## src/rtl/pipe_flow_ctrl.sv

```systemverilog
// Pipeline flow controller: load-use / mult-div hazard stalls, mult/div latency
// counter, and the interrupt-entry / ERET sequencing that drives the PC mux.
module pipe_flow_ctrl #(
    parameter int unsigned MULT_CYCLES = 5,
    parameter int unsigned DIV_CYCLES  = 10
) (
    input  logic       clk,
    input  logic       reset,
    input  logic [4:0] rs_d,
    input  logic [4:0] rt_d,
    input  logic       use_rs_d,
    input  logic       use_rt_d,
    input  logic [4:0] wa_e,
    input  logic       load_e,
    input  logic       md_start_e,
    input  logic       md_div_e,
    input  logic       md_use_d,
    input  logic       irq_req,
    input  logic       eret_d,
    output logic       stall_d,
    output logic       flush_fd,
    output logic       flush_e,
    output logic [1:0] pc_sel_exc,
    output logic       md_busy
);

    typedef enum logic [1:0] {
        RUN     = 2'd0,
        TAKE    = 2'd1,
        HANDLER = 2'd2,
        RET     = 2'd3
    } state_t;

    localparam logic [3:0] MULT_LOAD = 4'(MULT_CYCLES);
    localparam logic [3:0] DIV_LOAD  = 4'(DIV_CYCLES);

    state_t     state;
    logic [3:0] count;
    logic       lu;
    logic       mdh;
    logic       stall_ok;

    always_comb begin
        lu = load_e && (wa_e != '0) &&
             ((use_rs_d && (rs_d == wa_e)) || (use_rt_d && (rt_d == wa_e)));
        mdh      = md_use_d && (md_busy || md_start_e);
        stall_ok = (state == RUN) || (state == HANDLER);
    end

    // Reset gating keeps the combinational outputs at 0 while reset is high.
    assign md_busy = (count != '0);
    assign stall_d = ~reset & stall_ok & (lu | mdh);
    assign flush_e = stall_d | (~reset & (state == TAKE));

    always_ff @(posedge clk or posedge reset) begin
        if (reset) begin
            count <= '0;
        end else if (md_start_e && (count == '0)) begin
            count <= md_div_e ? DIV_LOAD : MULT_LOAD;
        end else if (count != '0) begin
            count <= count - 4'd1;
        end
    end

    // flush_fd / pc_sel_exc are registered together with the state they decode.
    always_ff @(posedge clk or posedge reset) begin
        if (reset) begin
            state      <= RUN;
            flush_fd   <= 1'b0;
            pc_sel_exc <= 2'b00;
        end else begin
            case (state)
                RUN: begin
                    if (irq_req) begin
                        state      <= TAKE;
                        flush_fd   <= 1'b1;
                        pc_sel_exc <= 2'b01;
                    end
                end
                TAKE: begin
                    state      <= HANDLER;
                    flush_fd   <= 1'b0;
                    pc_sel_exc <= 2'b00;
                end
                HANDLER: begin
                    if (eret_d && !stall_d) begin
                        state      <= RET;
                        flush_fd   <= 1'b1;
                        pc_sel_exc <= 2'b10;
                    end
                end
                RET: begin
                    state      <= RUN;
                    flush_fd   <= 1'b0;
                    pc_sel_exc <= 2'b00;
                end
                default: begin
                    state      <= RUN;
                    flush_fd   <= 1'b0;
                    pc_sel_exc <= 2'b00;
                end
            endcase
        end
    end

endmodule

```

## config.mk

```make
export PLATFORM = asap7
export DESIGN_NAME = pipe_flow_ctrl
export DESIGN_NICKNAME = d
export VERILOG_FILES = /design/src/rtl/pipe_flow_ctrl.sv
export SDC_FILE = /design/constraint.sdc
export NUM_CORES = 1
export LEC_CHECK = 0
export BUFFER_PORTS_ARGS = -buffer_cell BUFx3_ASAP7_75t_R
export CORE_UTILIZATION = 39
export CORNER = TC
export DETAILED_ROUTE_END_ITERATION = 10
export GPL_TIMING_DRIVEN = 0
export PLACE_DENSITY_LB_ADDON = 0.12
export SETUP_SLACK_MARGIN = 5.0
export SYNTH_ARGS = -nofsm -noshare
export SYNTH_HDL_FRONTEND = slang
export SYNTH_SLANG_ARGS = --single-unit
```

## constraint.sdc

```tcl
# times in ps, capacitances in fF
create_clock -name clk -period 330 [get_ports clk]
set_input_delay 0 -clock clk [delete_from_list [all_inputs] [get_ports clk]]
set_output_delay 0 -clock clk [all_outputs]
set_load 3 [all_outputs]
```

==> results of run 1 <==
flip-flops by register name, indices dropped and copies added (netlist names):
name and flops:
count 4, pc_sel_exc 2, state 2
layer usage:
layer | wire, µm | track usage | vias up
M5 | 11 | 0.0299 | 0
M3 | 87 | 0.107 | 39
M1 | - | - | 295
M7 | 0 | 0 | -
M6 | 0 | 0 | 0
M4 | 17 | 0.0272 | 17
M2 | 54 | 0.0896 | 374
final timing paths:
path                       depth (start not counted)  slack [ps]                        end                 start
setup / recovery                                   6          60                    flush_e  count[0]$_DFFE_PP0P_
hold reg to reg                                    1          65       count[3]$_DFFE_PP0P_  count[3]$_DFFE_PP0P_
hold / removal                                     4         0.8       count[3]$_DFFE_PP0P_            md_start_e
setup reg to reg                                   5          87  pc_sel_exc[1]$_DFFE_PP0P_  count[0]$_DFFE_PP0P_
max in group asynchronous                          4         297       state[0]$_DFFE_PP0P_                 reset
min in group asynchronous                          4          11       count[1]$_DFFE_PP0P_                 reset
synthesized netlist by cell type:
library cell | count | area (µm²)
BUFx2 | 1 | 0.0729
OA21x2 | 2 | 0.204
OAI21x1 | 3 | 0.350
AO33x2 | 1 | 0.146
OAI22x1 | 1 | 0.146
OR4x2 | 1 | 0.117
XOR2x2 | 1 | 0.160
INVx1 | 10 | 0.437
NAND2x1 | 2 | 0.175
NOR2x1 | 2 | 0.175
TIEHIx1 | 1 | 0.0437
OA211x2 | 1 | 0.117
AND3x1 | 3 | 0.262
AOI221x1 | 1 | 0.204
XNOR2x2 | 8 | 1.28
AND4x1 | 3 | 0.306
DFFASRHQNx1 | 8 | 3.03
AND2x2 | 5 | 0.437
XNOR2x1 | 2 | 0.350
AO21x1 | 8 | 0.700
worst reg2reg max path, stage by stage, from the launching register on:
cell	delay [ps]
DFFASRHQNx1	67
AND3x1	44
NAND2x1	23
OA21x2	31
AOI221x1	26
OA211x2	34
kinds of logic (layout without fill, tap and decap cells):
kind of cell / Yosys count / after routing
flops: 8 / 8
compound gates: 17 / 17
simple gates: 16 / 16
xor+xnor: 11 / 11
other cells: 1 / 8
buf+inv: 11 / 49
where the power goes:
| group | internal [W] | total [W] | switching [W] |
|---|---|---|---|
| sequential | 0.0000471 | 0.0000587 | 0.0000116 |
| clock | 0.00000928 | 0.0000183 | 0.00000901 |
| combinational | 0.0000557 | 0.000104 | 0.0000484 |
through the flow:
step            util  worst slack, ps
2_1_floorplan      -             94.7
3_3_place_gp   0.586             92.6
3_5_place_dp   0.586             91.3
4_1_cts        0.613             58.8
5_1_grt        0.613             50.5
6_report       0.613             59.8
final cells by class:
class                           count  area share
Clock buffer                        3      0.0165
Timing Repair Buffer               35       0.226
Inverter                           10      0.0331
Tie cell                            8      0.0265
Multi-Input combinational cell     44       0.388
Tap cell                           34      0.0750
Sequential cell                     8       0.229
Buffer                              1     0.00551
==> flow_summary.toml, run 1 <==
[outcome]
outcome = "complete, no violations"

[setup_path]
cp_slowest_stage_delay_ps = 67
cp.arrival_ps = 270
path_cells = "AND3x1 -> NAND2x1 -> OA21x2 -> AO21x1 -> AO21x1 -> BUFx3"
path_buf_inv = 1
critPathLaunchType = "flip-flop"
critPathMaxFanout = 4
required_ps = 330
crit_family = "compound AO/OA/AOI/OAI gates"
end_kind = "output pin"
worstSetupPathType = "flip-flop to output pin"
cp_common_cell = "AO21x1"
slowest_stage = "DFFASRHQNx1"

[route]
firstDrtPassIters = 2
drc = 0
wire_per_inst_um = 1.19
viasPerCell = 5.07
ant_nets = 0
drt_iter0_drc = 15
wl_um = 170
vias = 725

[pwr]
peakVddDrop_v = 0.00514
powerDensity_mw_per_mm2 = 13700
leakage_nw = 9.52
total_power_w = 0.000181

[run]
cap_violations = 0

[cts]
cts_tree = "done"
cts_setup_buffers = 0
clockBufferDepth = 2
clk_pin_slew_ps = 15
hold_buffers = 5
cts_root_buf = "BUFx2"
cts_buffers = 3
htree_levels = 1
cts_sinks = 8
clock_latency_ps = 37
cts-resized-gates = 0

[sta]
holdWs_ps = 0.831
finalCritPeriodShare = 0.819
finalMaxSlewViolations = 0
setup_tns_ps = 0
rsz0062_at_grt = "false"
final-hold-violation-count = 0
finalSetupViolCount = 0
fmax_mhz = 3700
post-route-min-period_ps = 270
tightest_slew_ps = 80.8
relSlewSlack = 0.747
clock_skew_ps = 2.20

[layout]
diodes = 0
drive_gt1_frac = 0.532
syn2layout_area_growth_pct = 51.7
fillers = 137
layout_commonest_cell = "BUFx3"
fin_area_um2 = 13.2
layout_common_cells = "30 x BUFx3, 10 x INVx1, 9 x BUFx2"
multiInputGateArea_um2 = 5.13
finish.net_count = 136
regArea_um2 = 3.03
finalNonFillerCells = 143

[synthesis]
synth_xor_area_frac = 0.206
synth_comb_area_leader = "compound AO/OA/AOI/OAI gates"
syn_avg_cell_area_um2 = 0.136
ys_seq_area_frac = 0.348
synth_area_um2 = 8.72
synthDistinctLibCells = 20
synth_compound_area_frac = 0.214
synth-adder-area-share = 0
synth-simple-area-share = 0.169
synth_seq_cells = 8
synthCells = 64
yosysWarnings = 1

[grt]
grt_max_degree = 11
grt_overflow = 0
grt_pass1_wl_um = 294
grt_usage = 0.0517
grt_pass1_vias = 793

[hold_path]
hold_path.class = "input pin to flip-flop"

[placement]
dp_cells = 135
gp_congestion = 0.494
dp_hpwl_um = 151
place_area_um2 = 12.6
io_buffers = 30

[floorplanning]
coreArea_um2 = 21.6
io_pins = 31
die_h_um = 6.73
die-area_um2 = 45.3
num_rows = 17
start_util = 0.404
die_x_um = 6.73
Note: power is estimated with default switching activity, not from simulation.
==> inputs of run 2 (changes only) <==
Clock period 330 ps to 250 ps, I/O delays scaled along.
==> flow_summary.toml, run 2 (synthesis results as in run 1) <==
[outcome]
outcome = "complete, no violations"

[cts]
clockBufferDepth = 2
clk_pin_slew_ps = 15
cts_tree = "done"
htree_levels = 1
clock_latency_ps = 37
cts_sinks = 8
cts_buffers = 3
cts_root_buf = "BUFx2"

[floorplanning]
start_util = 0.404
die-area_um2 = 45.3
io_pins = 31
die_x_um = 6.73
die_h_um = 6.73
num_rows = 17
coreArea_um2 = 21.6

[placement]
preCtsSetupSlack_ps = 11.3
io_buffers = 30
dp_cells = 135
dp_hpwl_um = 151
gp_congestion = 0.494

[setup_path]
worstSetupPathType = "flip-flop to output pin"
cp.arrival_ps = 238
required_ps = 250
cp_slowest_stage_delay_ps = 63
critPathMaxFanout = 2
path_cells = "AND3x4 -> NAND2x2 -> OA21x2 -> AO21x1 -> AO21x1 -> BUFx3"
end_kind = "output pin"
slowest_stage = "DFFASRHQNx1"
cp_common_cell = "AO21x1"
critPathLaunchType = "flip-flop"

[layout]
diodes = 0
drive_gt1_frac = 0.578
layout_common_cells = "37 x BUFx3, 10 x INVx1, 9 x BUFx2"
finalNonFillerCells = 150
largest_reg_flops = 4
layout_commonest_cell = "BUFx3"
syn2layout_area_growth_pct = 60.7
max_flop_register = "count"
top_regs = "count: 4 flops, pc_sel_exc: 2 flops, state: 2 flops"
final_util = 0.650
finish.net_count = 143

[sta]
tightest_slew_ps = 80.3
finalCritPeriodShare = 0.953
fmax_mhz = 4200
post-route-min-period_ps = 238
finalMaxSlewViolations = 0
rsz0062_at_grt = "true"
fin_ws_ps = 11.7
final-hold-violation-count = 0
finalSetupViolCount = 0
clock_skew_ps = 2.09
setup_tns_ps = 0
relSlewSlack = 0.749

[pwr]
total_power_w = 0.000270
peakVddDrop_v = 0.00781
switchingPower_w = 0.0000991
leakage_nw = 10.6
seqPwrFrac = 0.287
clock_power_share = 0.089
powerDensity_mw_per_mm2 = 19300
power.internal_w = 0.000171
p_comb_frac = 0.624
swShare = 0.367

[grt]
grt_pass1_vias = 816
grt_overflow = 0
grt_pass1_wl_um = 307
grt_max_degree = 11
grt_usage = 0.0540

[hold_path]
hold_path.class = "input pin to flip-flop"

[run]
cap_violations = 0

[route]
viasPerCell = 5.05
wl_um = 177
wire_per_inst_um = 1.18
ant_nets = 0
dr_wl_m4_um = 17
vias = 757
firstDrtPassIters = 2
wl_m2_um = 56
wl_m3_um = 92
drc = 0
drt_iter0_drc = 15
[run 2: cell count changes in the layout (fill, tap and decap cells not counted)]
cell     delta
NAND2x1     -1
AND3x4      +1
BUFx3       +7
AND3x1      -1
NAND2x2     +1
[run 2: area by class of cell]
type	instances	area (µm²)
timing repair buffer	42	3.60
tap	34	0.991
buffer	1	0.0729
sequential	8	3.03
fill	134	7.55
multi-input combinational	44	5.31
clock buffer	3	0.219
inverter	10	0.437
tie	8	0.350
[run 2: critical path, delay by kind of cell (launching register included)]
kind	cells	cell delay, ps
compound gates	3	73
buf+inv	1	21
flops	1	63
simple gates	2	43
[run 2: layer usage]
metal,GRT usage,vias to the layer above,part of all wire
M2,0.0923,388,0.32
M6,0,0,0
M4,0.0272,17,0.096
M3,0.115,43,0.52
M5,0.0299,0,0.062
M1,-,309,-
M7,0,-,0
[run 2: repair_timing]
action	CTS	global route
setup buffers	4	3
pin swaps	1	2
hold endpoints to repair	11	0
endpoints found under the setup margin	2	2
gates resized for setup	3	0
hold buffers	5	0
[run 2: power by group through the flow]
stage | Sequential, W | Combinational (W) | Clock, W
5_1_grt | 0.0000784 | 0.000175 | 0.0000256
6_report | 0.0000774 | 0.000169 | 0.0000240
4_1_cts | 0.0000773 | 0.000158 | 0.0000245
2_1_floorplan | 0.0000762 | 0.0000992 | 0
3_3_place_gp | 0.0000781 | 0.000132 | 0
3_5_place_dp | 0.0000784 | 0.000133 | 0
[run 2: final timing paths]
kind | start | endpoint | slack (ps) | cells past startpoint
setup reg to reg | count[2]$_DFFE_PP0P_ | pc_sel_exc[0]$_DFFE_PP0P_ | 27 | 6
hold / removal | md_start_e | count[3]$_DFFE_PP0P_ | 1 | 4
setup / recovery | count[0]$_DFFE_PP0P_ | flush_e | 12 | 6
min in group asynchronous | reset | count[0]$_DFFE_PP0P_ | 11 | 4
max in group asynchronous | reset | state[0]$_DFFE_PP0P_ | 218 | 4
hold reg to reg | count[3]$_DFFE_PP0P_ | count[3]$_DFFE_PP0P_ | 70 | 1
[run 2: stage by stage]
stage               area, µm²  hold WS (ps)
floorplan                9.03         -2.11
global placement         12.6          19.1
detailed placement       12.6          19.0
CTS                      13.7         0.491
global route             14.0         0.563
finish                   14.0          1.48
==> inputs of run 3 (changes only) <==
Settings changed: CTS_BUF_LIST set to BUFx16f_ASAP7_75t_R, RECOVER_POWER set to 50.
==> flow_summary.toml, run 3 (synthesis results as in run 1) <==
[grt]
grt_overflow = 0
grt_usage = 0.0535
grt_max_degree = 11
grt_pass1_wl_um = 298
grt_pass1_vias = 790

[route]
viasPerCell = 5.10
wire_per_inst_um = 1.21
wl_um = 174
firstDrtPassIters = 2
wl_m3_um = 86
vias = 735
drt_iter0_drc = 23
dr_wl_m4_um = 19
ant_nets = 0
drc = 0
wl_m2_um = 55

[layout]
layout_commonest_cell = "BUFx3"
drive_gt1_frac = 0.555
diodes = 0
max_flop_register = "count"
finish.net_count = 137
syn2layout_area_growth_pct = 63.0
fillers = 132
final_util = 0.659
layout_common_cells = "30 x BUFx3, 10 x INVx1"
finalNonFillerCells = 144
top_regs = "count: 4 flops, pc_sel_exc: 2 flops, state: 2 flops"
largest_reg_flops = 4

[sta]
tightest_slew_ps = 80.6
finalMaxSlewViolations = 0
fmax_mhz = 4190
relSlewSlack = 0.748
rsz0062_at_grt = "false"
setup_tns_ps = 0
finalCritPeriodShare = 0.955
final-hold-violation-count = 0
finalSetupViolCount = 0
clock_skew_ps = 0.790
post-route-min-period_ps = 239

[placement]
gp_congestion = 0.494
dp_hpwl_um = 151
dp_cells = 135
io_buffers = 30

[setup_path]
worstSetupPathType = "flip-flop to output pin"
ff2ff_path_depth = 6
required_ps = 250
r2r_end = "pc_sel_exc[0]$_DFFE_PP0P_"
r2r_start = "count[2]$_DFFE_PP0P_"
end_kind = "output pin"
rrSetupSlack_ps = 23
cp.arrival_ps = 239
critPathMaxFanout = 4
critPathLaunchType = "flip-flop"

[cts]
clockBufferDepth = 2
cts_buffers = 3
htree_levels = 1
clk_pin_slew_ps = 7
cts_sinks = 8
cts_tree = "done"
cts_root_buf = "BUFx16f"
clock_latency_ps = 34

[floorplanning]
num_rows = 17
io_pins = 31
die-area_um2 = 45.3
die_x_um = 6.73
die_h_um = 6.73
start_util = 0.404
coreArea_um2 = 21.6

[pwr]
leakage_nw = 11.1
powerDensity_mw_per_mm2 = 23300
peakVddDrop_v = 0.0120
total_power_w = 0.000332

[hold_path]
hold_path.class = "input pin to asynchronous set/reset pin"

[outcome]
outcome = "complete, no violations"

[run]
cap_violations = 0
[run 3: power breakdown]
part           switching [W]  internal (W)  leakage (nW)
combinational      0.0000690     0.0000833          8.25
sequential         0.0000150     0.0000626          1.34
clock              0.0000192     0.0000826          1.53
total               0.000103      0.000228          11.1
[run 3: routing by layer]
layer | share of wire | track usage
M5 | 0.075 | 0.0328
M6 | 0 | 0
M4 | 0.11 | 0.0311
M3 | 0.49 | 0.103
M7 | 0 | 0
M2 | 0.32 | 0.0975
[run 3: area by class of cell]
type                            count  area [µm²]  share of cell area
Tap cell                           34       0.991              0.0697
Sequential cell                     8        3.03               0.213
Tie cell                            8       0.350              0.0246
Inverter                           10       0.437              0.0308
Multi-Input combinational cell     44        5.31               0.373
Buffer                              1      0.0729             0.00513
Timing Repair Buffer               36        3.06               0.215
Clock buffer                        3       0.962              0.0677
[run 3: repair_timing]
| action | in CTS | in global routing |
|---|---|---|
| setup buffers | 3 | 0 |
| pin swaps | 0 | 2 |
| resized for setup | 3 | 0 |
| hold buffers | 3 | 0 |
| endpoints found under the hold margin | 9 | 0 |
| endpoints found under the setup margin | 2 | 1 |
[run 3: worst max-delay path by stage]
stage | from | to | slack (ps)
after floorplan | count[0]$_DFFE_PP0P_ | pc_sel_exc[1]$_DFFE_PP0P_ | 15
after global placement | count[0]$_DFFE_PP0P_ | pc_sel_exc[1]$_DFFE_PP0P_ | 13
after detailed placement | count[0]$_DFFE_PP0P_ | pc_sel_exc[1]$_DFFE_PP0P_ | 11
after CTS | count[1]$_DFFE_PP0P_ | flush_e | 9
after global routing | count[0]$_DFFE_PP0P_ | flush_e | 5
final | count[0]$_DFFE_PP0P_ | flush_e | 11
[run 3: worst max-delay path: stages (launching register included)]
cell         delay, ps
DFFASRHQNx1         59
AND3x4              36
NAND2x2             13
OA21x2              28
AO21x1              25
AO21x1              21
BUFx3               21
[run 3: metrics by stage]
step / area, µm² / setup slack, ps / hold slack (ps)
floorplan: 9.03 / 14.7 / -2.11
global placement: 12.6 / 12.6 / 19.1
detailed placement: 12.6 / 11.3 / 19.0
CTS: 14.3 / 8.52 / 0.292
global route: 14.2 / 5.43 / 3.54
finish: 14.2 / 11.2 / 0.472
